==> config.mk <==
export PLATFORM = asap7
export DESIGN_NAME = fifo_tx_serializer
export DESIGN_NICKNAME = d
export VERILOG_FILES = /design/src/rtl/fifo_tx_serializer.sv
export SDC_FILE = /design/constraint.sdc
export NUM_CORES = 1
export LEC_CHECK = 0
export BUFFER_PORTS_ARGS = -buffer_cell BUFx2_ASAP7_75t_R
export CORE_UTILIZATION = 59
export CORNER = BC
export DETAILED_ROUTE_END_ITERATION = 8
export GPL_TIMING_DRIVEN = 0
export PLACE_DENSITY_LB_ADDON = 0.08
export SYNTH_ARGS = -nofsm -noshare
export SYNTH_HDL_FRONTEND = slang
export SYNTH_SLANG_ARGS = --single-unit
==> constraint.sdc <==
# times in ps, capacitances in fF
create_clock -name clk -period 686 [get_ports clk]
set_clock_uncertainty 20 [all_clocks]
set_input_delay 68.6 -clock clk [delete_from_list [all_inputs] [get_ports clk]]
set_output_delay 68.6 -clock clk [all_outputs]
set_load 2 [all_outputs]
==> src/rtl/fifo_tx_serializer.sv <==
// fifo_tx_serializer
// APB-fed transmit FIFO feeding an LSB-first serialiser that emits one bit
// every DIV clocks, with a registered bit-rate strobe (iq_rate) for the I/Q
// modulator. Words are sent back to back with no idle cycles between them.
// Optional feature: define FIFO_TX_STATUS_EN to enable the APB STATUS read
// register at paddr 2. Without it, prdata is tied to zero.
module fifo_tx_serializer #(
  parameter int WIDTH       = 8,
  parameter int DEPTH       = 64,
  parameter int DIV         = 25,
  parameter int STROBE_POS  = 14,
  parameter int AFULL_LEVEL = 56
) (
  input  logic                   clk,
  input  logic                   reset_n,
  input  logic                   psel,
  input  logic                   penable,
  input  logic                   pwrite,
  input  logic [1:0]             paddr,
  input  logic [15:0]            pwdata,
  output logic [15:0]            prdata,
  output logic                   pready,
  output logic                   pslverr,
  input  logic                   en_tx,
  output logic                   data_out,
  output logic                   iq_rate,
  output logic                   mem_state,
  output logic                   afull,
  output logic [$clog2(DEPTH):0] level
);

  localparam int AW = $clog2(DEPTH);
  localparam int CW = $clog2(DIV);
  localparam int BW = (WIDTH > 1) ? $clog2(WIDTH) : 1;

  localparam logic [CW-1:0] DIV_LAST     = CW'(DIV - 1);
  localparam logic [CW-1:0] STROBE_START = CW'(STROBE_POS);
  localparam logic [BW-1:0] BIT_LAST     = BW'(WIDTH - 1);
  localparam logic [AW:0]   AFULL_LVL    = (AW + 1)'(AFULL_LEVEL);
  localparam logic [AW:0]   PTR_ONE      = (AW + 1)'(1);

  typedef enum logic {
    IDLE,
    SHIFT
  } state_t;

  // APB decode
  logic access;
  logic data_wr;
  logic ctrl_wr;
  logic push;
  logic flush;
  logic clr_underrun;

  // FIFO storage and pointers (extra MSB is the wrap bit)
  logic [WIDTH-1:0] mem [DEPTH];
  logic [AW:0]      wr_ptr;
  logic [AW:0]      rd_ptr;
  logic             empty;
  logic             full;
  logic             avail;

  // Serialiser state
  state_t           state;
  state_t           state_nxt;
  logic [CW-1:0]    div_cnt;
  logic [CW-1:0]    div_cnt_nxt;
  logic [BW-1:0]    bit_idx;
  logic [BW-1:0]    bit_idx_nxt;
  logic [WIDTH-1:0] shreg;
  logic [WIDTH-1:0] shreg_nxt;
  logic             pop;
  logic             underrun_set;
  logic             underrun;

  assign access       = psel & penable;
  assign data_wr      = access & pwrite & (paddr == 2'd0);
  assign ctrl_wr      = access & pwrite & (paddr == 2'd1);
  assign push         = data_wr & ~full;
  assign flush        = ctrl_wr & pwdata[0];
  assign clr_underrun = ctrl_wr & pwdata[1];

  // A DATA write into a full FIFO is dropped and flagged; paddr 3 is unmapped.
  assign pslverr = (data_wr & full) | (access & (paddr == 2'd3));
  assign pready  = 1'b1;

  assign empty     = (wr_ptr == rd_ptr);
  assign full      = (wr_ptr[AW-1:0] == rd_ptr[AW-1:0]) & (wr_ptr[AW] != rd_ptr[AW]);
  assign level     = wr_ptr - rd_ptr;
  assign afull     = (level >= AFULL_LVL);
  assign mem_state = ~empty;

  // A flush in progress hides the remaining words from the serialiser, so a
  // word boundary that coincides with the flush does not pick up stale data.
  assign avail = ~empty & ~flush;

  // Word storage; contents need no reset since the pointers define validity.
  always_ff @(posedge clk) begin
    if (push) begin
      mem[wr_ptr[AW-1:0]] <= pwdata[WIDTH-1:0];
    end
  end

  // Write/read pointers: push advances wr_ptr, pop advances rd_ptr, flush
  // discards everything queued by catching rd_ptr up to wr_ptr.
  always_ff @(posedge clk or negedge reset_n) begin
    if (!reset_n) begin
      wr_ptr <= '0;
      rd_ptr <= '0;
    end else begin
      if (push) begin
        wr_ptr <= wr_ptr + PTR_ONE;
      end
      if (flush) begin
        rd_ptr <= wr_ptr;
      end else if (pop) begin
        rd_ptr <= rd_ptr + PTR_ONE;
      end
    end
  end

  // Serialiser next-state: bit timing, word boundaries and back-to-back pops.
  always_comb begin
    state_nxt    = state;
    div_cnt_nxt  = div_cnt;
    bit_idx_nxt  = bit_idx;
    shreg_nxt    = shreg;
    pop          = 1'b0;
    underrun_set = 1'b0;
    case (state)
      IDLE: begin
        div_cnt_nxt = '0;
        bit_idx_nxt = '0;
        if (en_tx && avail) begin
          pop       = 1'b1;
          shreg_nxt = mem[rd_ptr[AW-1:0]];
          state_nxt = SHIFT;
        end
      end
      SHIFT: begin
        if (div_cnt == DIV_LAST) begin
          div_cnt_nxt = '0;
          if (bit_idx == BIT_LAST) begin
            bit_idx_nxt = '0;
            if (en_tx && avail) begin
              // Next word loads on the same edge so the stream has no gap.
              pop       = 1'b1;
              shreg_nxt = mem[rd_ptr[AW-1:0]];
            end else begin
              // Running out of data while still enabled is an underrun.
              state_nxt    = IDLE;
              underrun_set = en_tx;
            end
          end else begin
            bit_idx_nxt = bit_idx + BW'(1);
          end
        end else begin
          div_cnt_nxt = div_cnt + CW'(1);
        end
      end
      default: begin
        state_nxt = IDLE;
      end
    endcase
  end

  // Serialiser registers; iq_rate is computed from next-state values so the
  // registered strobe lines up exactly with the div_cnt window it marks.
  always_ff @(posedge clk or negedge reset_n) begin
    if (!reset_n) begin
      state   <= IDLE;
      div_cnt <= '0;
      bit_idx <= '0;
      shreg   <= '0;
      iq_rate <= 1'b0;
    end else begin
      state   <= state_nxt;
      div_cnt <= div_cnt_nxt;
      bit_idx <= bit_idx_nxt;
      shreg   <= shreg_nxt;
      iq_rate <= (state_nxt == SHIFT) && (div_cnt_nxt >= STROBE_START);
    end
  end

  // Sticky underrun flag; a new underrun wins over a simultaneous clear.
  always_ff @(posedge clk or negedge reset_n) begin
    if (!reset_n) begin
      underrun <= 1'b0;
    end else if (underrun_set) begin
      underrun <= 1'b1;
    end else if (clr_underrun) begin
      underrun <= 1'b0;
    end
  end

  assign data_out = (state == SHIFT) & shreg[bit_idx];

`ifdef FIFO_TX_STATUS_EN
  logic unused_bits;
  assign unused_bits = ^pwdata;

  // STATUS read mux; every other address reads back zero.
  always_comb begin
    prdata = '0;
    if (access && !pwrite && (paddr == 2'd2)) begin
      prdata = {underrun, afull, full, empty, 12'(level)};
    end
  end
`else
  logic unused_bits;
  assign unused_bits = ^{pwdata, underrun};
  assign prdata      = '0;
`endif

endmodule

==> asap7_excerpts/config.mk <==
# Excerpt of asap7/config.mk
# A value set with ?= is a default, which the design's own settings replace.
export DONT_USE_CELLS          = *x1p*_ASAP7* *xp*_ASAP7*
export DONT_USE_CELLS          += SDF* ICG*
export MIN_ROUTING_LAYER       ?= M2
export MIN_CLK_ROUTING_LAYER   ?= M4
export MAX_ROUTING_LAYER       ?= M7
==> asap7_excerpts/tech.lef <==
# Excerpt of asap7/lef/asap7_tech_1x_201209.lef
LAYER M2
  TYPE ROUTING ;
  DIRECTION HORIZONTAL ;
  WIDTH 0.018 ;
  PITCH 0.045 0.036 ;
END M2
LAYER M3
  TYPE ROUTING ;
  DIRECTION VERTICAL ;
  PITCH 0.036 ;
  WIDTH 0.018 ;
END M3
LAYER M4
  TYPE ROUTING ;
  DIRECTION HORIZONTAL ;
  PITCH 0.048 ;
  WIDTH 0.024 ;
END M4
LAYER M5
  TYPE ROUTING ;
  DIRECTION VERTICAL ;
  PITCH 0.048 ;
  WIDTH 0.024 ;
END M5
LAYER M6
  TYPE ROUTING ;
  DIRECTION HORIZONTAL ;
  PITCH 0.064 ;
  WIDTH 0.032 ;
END M6
LAYER M7
  TYPE ROUTING ;
  DIRECTION VERTICAL ;
  PITCH 0.064 ;
  WIDTH 0.032 ;
  TYPE ROUTING ;
  DIRECTION VERTICAL ;
END M7
# Excerpt of asap7/lef/asap7sc7p5t_28_R_1x_220121a.lef
SITE asap7sc7p5t
  CLASS CORE ;
  SIZE 0.054 BY 0.270 ;
END asap7sc7p5t
==> asap7_excerpts/setRC.tcl <==
# Excerpt of asap7/setRC.tcl
# Resistance in kohm and capacitance in fF, per um of wire. Final timing uses extracted values instead.
set_layer_rc -layer M2 -resistance 4.62311E-02 -capacitance 1.84542E-01
set_layer_rc -layer M3 -resistance 3.63251E-02 -capacitance 1.53955E-01
set_layer_rc -layer M4 -resistance 2.03083E-02 -capacitance 1.89434E-01
set_layer_rc -layer M5 -resistance 1.93005E-02 -capacitance 1.71593E-01
set_layer_rc -layer M6 -resistance 1.18619E-02 -capacitance 1.76146E-01
set_layer_rc -layer M7 -resistance 1.25311E-02 -capacitance 1.47030E-01
set_wire_rc -signal -resistance 3.23151E-02 -capacitance 1.73323E-01
set_wire_rc -clock -resistance 5.13971E-02 -capacitance 1.44549E-01
==> asap7_excerpts/cells.lib <==
/* An excerpt, not the whole library; the values are those that the flow read. Cells: for some kinds
   of gate, the type with the most instances after synthesis. It also covers part of the worst setup
   path after synthesis. Some of that path's arcs have their delay table, with only the index points
   near the path's slews and loads. Of an arc's conditions, only those that set its delay on the
   path are kept. The other tables are samples, cut to their first index points. Units and nominal
   conditions, the same in each file, are given once. Everything else is left out. */
/* asap7/lib/NLDM/asap7sc7p5t_AO_RVT_FF_nldm_211120.lib.gz */
library (asap7sc7p5t_AO_RVT_FF_nldm_211120) {
  delay_model : table_lookup;
  capacitive_load_unit (1,ff);
  leakage_power_unit : "1pW";
  time_unit : "1ps";
  voltage_unit : "1V";
  nom_temperature : 0;
  nom_voltage : 0.77;
  operating_conditions (PVT_0P77V_0C) {
    process : 1;
    temperature : 0;
    voltage : 0.77;
  }
  lu_table_template (delay_template_7x7_x1) {
    variable_1 : input_net_transition;
    variable_2 : total_output_net_capacitance;
  }
  cell (AO21x1_ASAP7_75t_R) {
    area : 0.08748;
    leakage_power () {
      value : 82.0151;
    }
    pin (Y) {
      direction : output;
      function : "(A1 * A2) + (B)";
      timing () {
        related_pin : "B";
        timing_sense : positive_unate;
        timing_type : combinational;
        when : "(!A1 * A2)";
        cell_fall (delay_template_7x7_x1) {
          index_1 ("5, 10, 20, 40");
          index_2 ("1.44, 2.88, 5.76");
          values ( \
            "17.1689, 20.9613, 27.8794", \
            "18.2854, 22.0666, 28.9953", \
            "20.3957, 24.1997, 31.1317", \
            "23.7052, 27.5874, 34.5734" \
          );
        }
      }
    }
    pin (A1) {
      direction : input;
      capacitance : 0.620008;
      rise_capacitance : 0.620008;
      fall_capacitance : 0.611597;
    }
    pin (A2) {
      direction : input;
      capacitance : 0.634173;
      rise_capacitance : 0.634173;
      fall_capacitance : 0.634001;
    }
    pin (B) {
      direction : input;
      capacitance : 0.634463;
      rise_capacitance : 0.626818;
      fall_capacitance : 0.634463;
    }
  }
}
/* asap7/lib/NLDM/asap7sc7p5t_INVBUF_RVT_FF_nldm_220122.lib.gz */
library (asap7sc7p5t_INVBUF_RVT_FF_nldm_211120) {
  lu_table_template (delay_template_7x7_x1) {
    variable_1 : input_net_transition;
    variable_2 : total_output_net_capacitance;
  }
  cell (BUFx2_ASAP7_75t_R) {
    area : 0.0729;
    leakage_power () {
      value : 86.9786;
    }
    pin (Y) {
      direction : output;
      function : "A";
      timing () {
        related_pin : "A";
        timing_sense : positive_unate;
        timing_type : combinational;
        cell_rise (delay_template_7x7_x1) {
          index_1 ("5, 10, 20, 40");
          index_2 ("2.88, 5.76, 11.52");
          values ( \
            "15.1458, 19.2469, 27.0069", \
            "16.6819, 20.7855, 28.5441", \
            "19.4002, 23.4934, 31.2509", \
            "23.184, 27.2907, 35.1222" \
          );
        }
      }
    }
    pin (A) {
      direction : input;
      capacitance : 0.577042;
      rise_capacitance : 0.577042;
      fall_capacitance : 0.576706;
    }
  }
  cell (INVx1_ASAP7_75t_R) {
    area : 0.04374;
    pin (Y) {
      direction : output;
      function : "!A";
      timing () {
        related_pin : "A";
        timing_sense : negative_unate;
        timing_type : combinational;
        cell_rise (delay_template_7x7_x1) {
          index_1 ("20, 40");
          index_2 ("0.72, 1.44, 2.88, 5.76");
          values ( \
            "8.68634, 11.5546, 16.0743, 23.6779", \
            "11.5826, 15.3862, 21.4407, 30.6086" \
          );
        }
      }
    }
    pin (A) {
      direction : input;
      capacitance : 0.683716;
      rise_capacitance : 0.683678;
      fall_capacitance : 0.683716;
    }
  }
}
/* asap7/lib/NLDM/asap7sc7p5t_OA_RVT_FF_nldm_211120.lib.gz */
library (asap7sc7p5t_OA_RVT_FF_nldm_211120) {
  power_lut_template (power_template_7x7_x1) {
    variable_1 : input_transition_time;
    variable_2 : total_output_net_capacitance;
  }
  cell (OA21x2_ASAP7_75t_R) {
    area : 0.10206;
    leakage_power () {
      value : 118.393;
    }
    pin (Y) {
      direction : output;
      function : "(A1 * B) + (A2 * B)";
      internal_power () {
        related_pin : "B";
        when : "(!A1 * A2)";
        rise_power (power_template_7x7_x1) {
          index_1 ("5, 10, 20");
          index_2 ("1.44, 2.88, 5.76");
          values ( \
            "0.2211, 0.231332, 0.242734", \
            "0.215092, 0.224645, 0.236653", \
            "0.210249, 0.217085, 0.221296" \
          );
        }
      }
    }
    pin (A1) {
      direction : input;
      capacitance : 0.618357;
      rise_capacitance : 0.61012;
      fall_capacitance : 0.618357;
    }
    pin (A2) {
      direction : input;
      capacitance : 0.64849;
      rise_capacitance : 0.64849;
      fall_capacitance : 0.648421;
    }
    pin (B) {
      direction : input;
      capacitance : 0.636321;
      rise_capacitance : 0.636321;
      fall_capacitance : 0.629252;
    }
  }
}
/* asap7/lib/NLDM/asap7sc7p5t_SIMPLE_RVT_FF_nldm_211120.lib.gz */
library (asap7sc7p5t_SIMPLE_RVT_FF_nldm_250407) {
  lu_table_template (delay_template_7x7) {
    variable_1 : input_net_transition;
    variable_2 : total_output_net_capacitance;
  }
  cell (AND2x2_ASAP7_75t_R) {
    area : 0.08748;
    pin (Y) {
      direction : output;
      function : "(A * B)";
      timing () {
        related_pin : "B";
        timing_sense : positive_unate;
        timing_type : combinational;
        cell_rise (delay_template_7x7) {
          index_1 ("20, 40, 80");
          index_2 ("1.44, 2.88, 5.76");
          values ( \
            "18.674, 21.1732, 25.5252", \
            "22.2, 24.7497, 29.1523", \
            "26.787, 29.3834, 33.8191" \
          );
        }
      }
    }
    pin (A) {
      direction : input;
      capacitance : 0.565527;
      rise_capacitance : 0.565527;
      fall_capacitance : 0.554236;
    }
    pin (B) {
      direction : input;
      capacitance : 0.577011;
      rise_capacitance : 0.576139;
      fall_capacitance : 0.577011;
    }
  }
  cell (MAJx2_ASAP7_75t_R) {
    area : 0.13122;
    pin (Y) {
      direction : output;
      function : "(A * B) + (A * C) + (B * C)";
      timing () {
        related_pin : "C";
        timing_sense : positive_unate;
        timing_type : combinational;
        when : "(!A * B)";
        cell_fall (delay_template_7x7) {
          index_1 ("5, 10, 20, 40");
          index_2 ("1.44, 2.88");
          values ( \
            "19.4787, 22.0238", \
            "20.8327, 23.3755", \
            "23.2751, 25.8125", \
            "27.2151, 29.8201" \
          );
        }
      }
    }
    pin (A) {
      direction : input;
      capacitance : 0.660089;
      rise_capacitance : 0.660089;
      fall_capacitance : 0.659783;
    }
    pin (B) {
      direction : input;
      capacitance : 1.2507;
      rise_capacitance : 1.23965;
      fall_capacitance : 1.2507;
    }
    pin (C) {
      direction : input;
      capacitance : 1.07706;
      rise_capacitance : 1.07451;
      fall_capacitance : 1.07706;
    }
  }
  cell (NAND2x1_ASAP7_75t_R) {
    area : 0.08748;
    cell_leakage_power : 73.0228;
    leakage_power () {
      value : 73.0228;
    }
    pin (Y) {
      direction : output;
      function : "(!A) + (!B)";
    }
    pin (A) {
      direction : input;
      capacitance : 1.07898;
      rise_capacitance : 1.07898;
      fall_capacitance : 1.04531;
    }
    pin (B) {
      direction : input;
      capacitance : 1.08055;
      rise_capacitance : 1.07894;
      fall_capacitance : 1.08055;
    }
  }
}
/* asap7/lib/NLDM/asap7sc7p5t_SEQ_RVT_FF_nldm_220123.lib */
library (asap7sc7p5t_SEQ_RVT_FF_nldm_220123) {
  power_lut_template (passive_power_template_7x1) {
    variable_1 : input_transition_time;
  }
  cell (DFFHQNx1_ASAP7_75t_R) {
    area : 0.2916;
    leakage_power () {
      value : 150.698;
    }
    pin (QN) {
      direction : output;
      function : "IQN";
    }
    pin (CLK) {
      direction : input;
      capacitance : 0.52201;
      rise_capacitance : 0.517449;
      fall_capacitance : 0.52201;
      internal_power () {
        when : "(!D * !QN)";
        fall_power (passive_power_template_7x1) {
          index_1 ("5, 10");
          values ( \
            "0.729938, 0.724046" \
          );
        }
      }
    }
    pin (D) {
      direction : input;
      capacitance : 0.62135;
      rise_capacitance : 0.62135;
      fall_capacitance : 0.619256;
    }
    ff (IQN,IQNN) {
      clocked_on : "CLK";
      next_state : "!D";
    }
  }
}
== After elaboration in Yosys (flattened, before gate mapping) ==
Memories as Yosys holds them, arrays and structs flattened.
Cells that the tools add are included.
Operators by class
  $add $sub $neg: 5
  order comparisons: 3
  equality and inequality tests: 9
  multiplexer cells: 22
  bitwise gates (word level): 16
  reductions and logical operators: 5
Operator list (count)
  $mux W8: 3
  $pmux W8 S2: 1
  $add A7 B1 Y7 const B: 2
  $mux W7: 2
  $and A1 B1 Y1: 11
  $pmux W5 S2: 1
  $mux W1: 8
  $eq A7 B7 Y1: 1
  $ge A7 B6 Y1 const B: 1
  $sub A7 B7 Y7: 1
  $eq A6 B6 Y1: 1
  $mux W3: 2
  $pmux W3 S2: 1
  $add A5 B1 Y5 const B: 1
  $eq A5 B5 Y1 const B: 1
  $ge A5 B4 Y1 const B: 1
  $mux W5: 1
  $lt A3 B4 Y1 const B: 1
  $ne A2 B1 Y1 const B: 2
  $not A1 Y1: 4
  $pmux W1 S2: 2
  $add A3 B1 Y3 const B: 1
  $bmux W1 S3: 1
  $eq A3 B3 Y1 const B: 1
  other kinds (8): 9
Storage, ports and cells
  register bits: 32
  memory bits (writable): 512
  bits of input ports: 24
  memories kept: 1
Memory list
  mem: words 64, bits a word 8, rd ports 1, clocked after Yosys merged registers in 0, write ports 1, RTL line 56  | logic [WIDTH-1:0] mem [DEPTH];

== Longest topological paths before layout ==
  depth in word-level cells: 13
  depth in mapped cells: 12
  depth with buffers taken out: 9

== Least setup slack after synthesis ==
OpenSTA, ideal clock, no wires.
  path type: reg2out
  start: register rd_ptr[0]
  end: output port afull
  data arrival time: 304.4 ps
  required time: 597.4 ps
  path slack: 293.0 ps
  stages on the path, launching flop included: 13
  path through: DFFASRHQNx1 > INVx1 > BUFx2 > BUFx2 > BUFx2 > AND2x2 > FAx1 > MAJx2 > MAJx2 > MAJx2 > MAJx2 > XNOR2x2 > AO21x1
On the way
  cells in the longest elaborated chain, start to end: 2
Ends and longest elaborated chain
  from (decl): RTL line 58  | logic [AW:0] rd_ptr;
  from (signal assigned): RTL line 115  | rd_ptr <= wr_ptr;
  from (signal assigned): RTL line 117  | rd_ptr <= rd_ptr + PTR_ONE;
  $sub A7 B7 Y7: RTL line 89  | assign level = wr_ptr - rd_ptr;
  net level[6]: RTL line 29  | output logic [$clog2(DEPTH):0] level
  $ge A7 B6 Y1: RTL line 90  | assign afull = (level >= AFULL_LVL);
  to (decl): RTL line 28  | output logic afull,
The timed path passes the listed nets, and every way through them passes these cells.

== Worst setup path after layout ==
  start: register rd_ptr[0]
  end: output port afull
On the way
  cells in the longest elaborated chain, start to end: 2
Ends and longest elaborated chain (RTL line)
  $sub A7 B7 Y7: 89
  $ge A7 B6 Y1: 90
Every way passes these cells.

== Cells and area after synthesis, for the excerpt's cell types ==
Cells by type
  NAND2x1: count 559, area 48.901 um^2
  OA21x2: count 556, area 56.745 um^2
  DFFHQNx1: count 512, area 149.299 um^2
  BUFx2: count 184, area 13.414 um^2
  AO21x1: count 135, area 11.810 um^2
  AND2x2: count 57, area 4.986 um^2
  INVx1: count 52, area 2.274 um^2
  MAJx2: count 6, area 0.787 um^2
  other types (42): count 658, area 87.597 um^2
  all cells: count 2719, area 375.814 um^2

== Slew, load and delay along the worst setup path after synthesis ==
OpenSTA, ideal clock, no wires.
Launch
  path type: reg2out
  launch clock arrival: 0.0 ps
Arcs
  DFFASRHQNx1: arc CLK -> QN, transitions rise -> fall, slew at the input 0.0 ps, load capacitance 4.43 fF, cell delay 50.4 ps
  INVx1: arc A -> Y, transitions fall -> rise, slew at the input 34.2 ps, load capacitance 1.79 fF, cell delay 15.6 ps
  BUFx2: arc A -> Y, transitions rise -> rise, slew at the input 19.1 ps, load capacitance 6.38 fF, cell delay 24.1 ps
  BUFx2: arc A -> Y, transitions rise -> rise, slew at the input 21.9 ps, load capacitance 5.98 fF, cell delay 24.2 ps
  BUFx2: arc A -> Y, transitions rise -> rise, slew at the input 20.8 ps, load capacitance 6.73 fF, cell delay 25.0 ps
  AND2x2: arc B -> Y, transitions rise -> rise, slew at the input 23.0 ps, load capacitance 1.65 fF, cell delay 19.6 ps
  FAx1: arc CI -> CON, transitions rise -> fall, slew at the input 9.4 ps, load capacitance 2.07 fF, cell delay 18.0 ps
  MAJx2: arc C -> Y, transitions fall -> fall, slew at the input 31.8 ps, load capacitance 1.08 fF, cell delay 24.9 ps
  MAJx2: arc C -> Y, transitions fall -> fall, slew at the input 8.2 ps, load capacitance 2.07 fF, cell delay 21.5 ps
  MAJx2: arc C -> Y, transitions fall -> fall, slew at the input 10.5 ps, load capacitance 1.08 fF, cell delay 20.3 ps
  MAJx2: arc C -> Y, transitions fall -> fall, slew at the input 8.7 ps, load capacitance 0.92 fF, cell delay 19.6 ps
  XNOR2x2: arc B -> Y, transitions fall -> fall, slew at the input 7.5 ps, load capacitance 2.63 fF, cell delay 21.2 ps
  AO21x1: arc B -> Y, transitions fall -> fall, slew at the input 11.6 ps, load capacitance 2.00 fF, cell delay 20.1 ps
At the end point
  data arrival time: 304.4 ps
  required time: 597.4 ps
  path slack: 293.0 ps

==> flow_metrics.py <==
metrics = {
    "layout": {
        "syn_to_final_growth_pct": 6.246,
        "fin_util_pct": 63.19,
        "fin_nets": 2848,
        "fillerInstances": 3175,
        "layout-drive-gt1-share_pct": 42.50,
        "diodes": 0,
        "finalNonFillerCells": 3078,
    },
    "placement": {
        "dpl_worst_slack_ps": 227.7,
        "dp.cells": 3019,
        "portBuffers": 20,
        "globalplace.congestion": 0.6533,
        "hpwl_um": 7635,
    },
    "global_routing": {
        "overflow": 0,
        "grt_pass1_vias": 23140,
        "grt_pass1_wl_um": 15050,
        "grt_max_degree": 26,
        "gr-usage-all-layers_pct": 17.08,
    },
    "drt": {
        "detail_route.wl_per_cell_um": 3.534,
        "routed_via_density": 8.872,
        "ant_nets": 0,
        "vias": 27310,
        "first_pass_iters": 4,
        "drcViolationCount": 0,
        "drt_wl_total_um": 10880,
        "drt_iter0_markers": 669,
    },
    "sta": {
        "rsz0062_at_grt": "no",
        "final-hold-violation-count": 0,
        "fmax_mhz": 1812,
        "drv_slew": 0,
        "post-route-min-period_ps": 551.8,
        "final-setup-viol-count": 0,
        "finalSetupTns_ps": 0,
        "fin_crit_sh_pct": 80.43,
        "final.setup.worst_slack_ps": 134.2,
        "slew_headroom_pct": 71.45,
        "worst_pin_slew_ps": 91.35,
    },
    "worst_setup_path": {
        "critPathArrivalTime_ps": 463,
        "r2r_slack_ps": 341,
        "slowest_stage": "DFFASRHQNx1",
        "crit_type": "reg -> out",
        "crit_path_cell_trace": "INVx1 -> BUFx2 -> BUFx2 -> BUFx2 -> AND2x2 -> FAx1 -> MAJx2 -> MAJx2 -> MAJx2 -> MAJx2 -> XNOR2x2 -> AO21x1 -> BUFx2",
        "slowest_delay_ps": 59,
        "cp-end-kind": "output port",
        "critPathLaunchType": "flip-flop",
        "critical_path_peak_fanout": 10,
        "required_ps": 597,
    },
    "power": {
        "ir_worst_vdd_mv": 2.965,
        "p_per_area_mw_per_mm2": 7912,
        "cellLeakagePower_nw": 288.1,
        "power.total_mw": 3.159,
    },
    "clocking": {
        "cts_root_buf": "BUFx8",
        "htreeDepth": 1,
        "cts_setup_buffers": 0,
        "cts_tree": "done",
        "cts_buffers": 28,
        "cts.path.max_buffers": 3,
        "cts.clk_slew.worst_paths_ps": 17,
        "cts.sinks": 544,
        "clk_latency_ps": 81,
    },
    "logic_synthesis": {
        "synthCells": 2719,
        "yosys_warnings": 1,
        "synth_area_sq_um": 375.8,
        "postSynthAreaPerCell_sq_um": 0.1382,
        "synthDistinctLibCells": 50,
        "ys_ff_latch": 544,
        "ys.flop_type": "DFFHQNx1",
        "async_flop_share_pct": 5.882,
        "ys_seq_area_share_pct": 42.95,
    },
    "floorplan": {
        "io_pins": 53,
        "die_h_um": 27.24,
        "die_x_um": 27.24,
        "dieArea_sq_um": 741.9,
        "rows": 93,
        "core-area_sq_um": 631.9,
        "start_util_pct": 59.48,
    },
    "run": {
        "cap_violations": 0,
    },
    "run_status": {
        "status": "complete, no violations",
    },
    "worst_hold_path": {
        "min_path_type": "in -> reg",
    },
}
==> cell type report <==
type,instances,area (sq um),share of cell area (%)
multi-input combinational,1837,187.0,46.84
sequential,544,161.4,40.43
buffer,283,24.93,6.244
clock buffer,44,11.66,2.921
tap,233,6.794,1.702
inverter,53,2.333,0.5842
tie,49,2.143,0.5368
timing repair buffer,27,1.968,0.4930
clock inverter,8,0.9914,0.2483
==> cell usage after synthesis (5+ instances only) <==
cell | number | area (sq um)
OA21x2 | 556 | 56.75
AOI211x1 | 9 | 1.575
BUFx6f | 35 | 5.103
OR4x1 | 9 | 0.9185
OA211x2 | 84 | 9.798
BUFx3 | 56 | 4.899
XNOR2x1 | 5 | 0.8748
AND4x1 | 11 | 1.123
INVx1 | 52 | 2.274
AOI221x1 | 5 | 1.021
AO22x1 | 24 | 3.149
OR3x1 | 41 | 3.587
XNOR2x2 | 12 | 1.925
BUFx2 | 184 | 13.41
OA31x2 | 5 | 1.094
NAND2x1 | 559 | 48.90
DFFASRHQNx1 | 32 | 12.13
AO221x1 | 72 | 10.50
AO21x1 | 135 | 11.81
AND2x2 | 57 | 4.986
NAND2x2 | 24 | 3.499
MAJx2 | 6 | 0.7873
NOR2x1 | 28 | 2.449
OR2x2 | 57 | 4.986
XOR2x2 | 5 | 0.8019
OAI21x1 | 28 | 3.266
OA33x2 | 17 | 2.479
AND3x1 | 54 | 4.724
DFFHQNx1 | 512 | 149.3
==> stage by stage <==
stage	area [sq um]	hold WS (ps)
after floorplan	377.9	16.62
after global placement	386.1	17.35
after detailed placement	386.1	17.93
after CTS	399.2	1.508
after global routing	399.3	4.426
final	399.3	5.161
==> worst max-delay path: cells and delay by family (launching register included) <==
family                   cells  cell delay (ps)
AND/OR/NAND/NOR              1               24
adder cells (fa/ha/maj)      5              113
buffers and inverters        5              137
AO/OA/AOI/OAI                1               16
flip-flops                   1               59
XOR/XNOR                     1               21
==> cell families after synthesis <==
logic type / count (synthesis) / synth area share (%)
other cells: 2 / 0.02328
xor+xnor: 22 / 0.9583
compound gates: 955 / 27.92
buf+inv: 336 / 7.255
fa+ha+maj: 7 / 0.2638
flops: 544 / 42.95
simple gates: 853 / 20.62
==> power by group <==
group          internal (mW)  switching [mW]
logic                  0.385           0.544
registers               1.26          0.0368
clock network          0.488           0.442
==> cell usage in the layout (no fill, tap or decap), types with 41 or more instances in the layout <==
cell type,count
INVx1,52
OR3x1,41
AND3x1,54
OA211x2,84
BUFx3,56
BUFx2,215
DFFHQNx1,512
AO221x1,72
OR2x2,57
OA21x2,556
NAND2x1,559
AO21x1,135
AND2x2,57
==> final timing paths <==
kind / from / to / cells past startpoint
max in group asynchronous: reset_n / bit_idx[0] / 5
worst min register to register: mem[42][3] / mem[42][3] / 1
worst max-delay path: rd_ptr[0] / afull / 13
worst max register to register: rd_ptr[0] / shreg[5] / 9
min in group asynchronous: reset_n / shreg[6] / 4
worst min-delay path: pwdata[7] / mem[2][7] / 2
==> repair_timing <==
| item | 4_1_cts | 5_1_grt |
|---|---|---|
| hold buffers | 6 | 1 |
| endpoints found under the hold margin | 34 | 1 |
| gates resized for setup | 0 | 0 |
==> state kept, by name (all words and copies together) (netlist names) <==
signal,count
shreg,8
div_cnt,5
mem,512
wr_ptr,7
iq_rate,1
bit_idx,3
state,1
rd_ptr,7
==> routing by layer <==
layer	share of wire (%)	wire, um	global-route usage, %
M2	34	3672	40.18
M3	46	5054	33.71
M4	17	1817	6.349
M5	2.9	319	3.328
M6	0.046	5	0
M7	0.064	7	0.1057
Note: power is estimated with default switching activity, not from simulation.
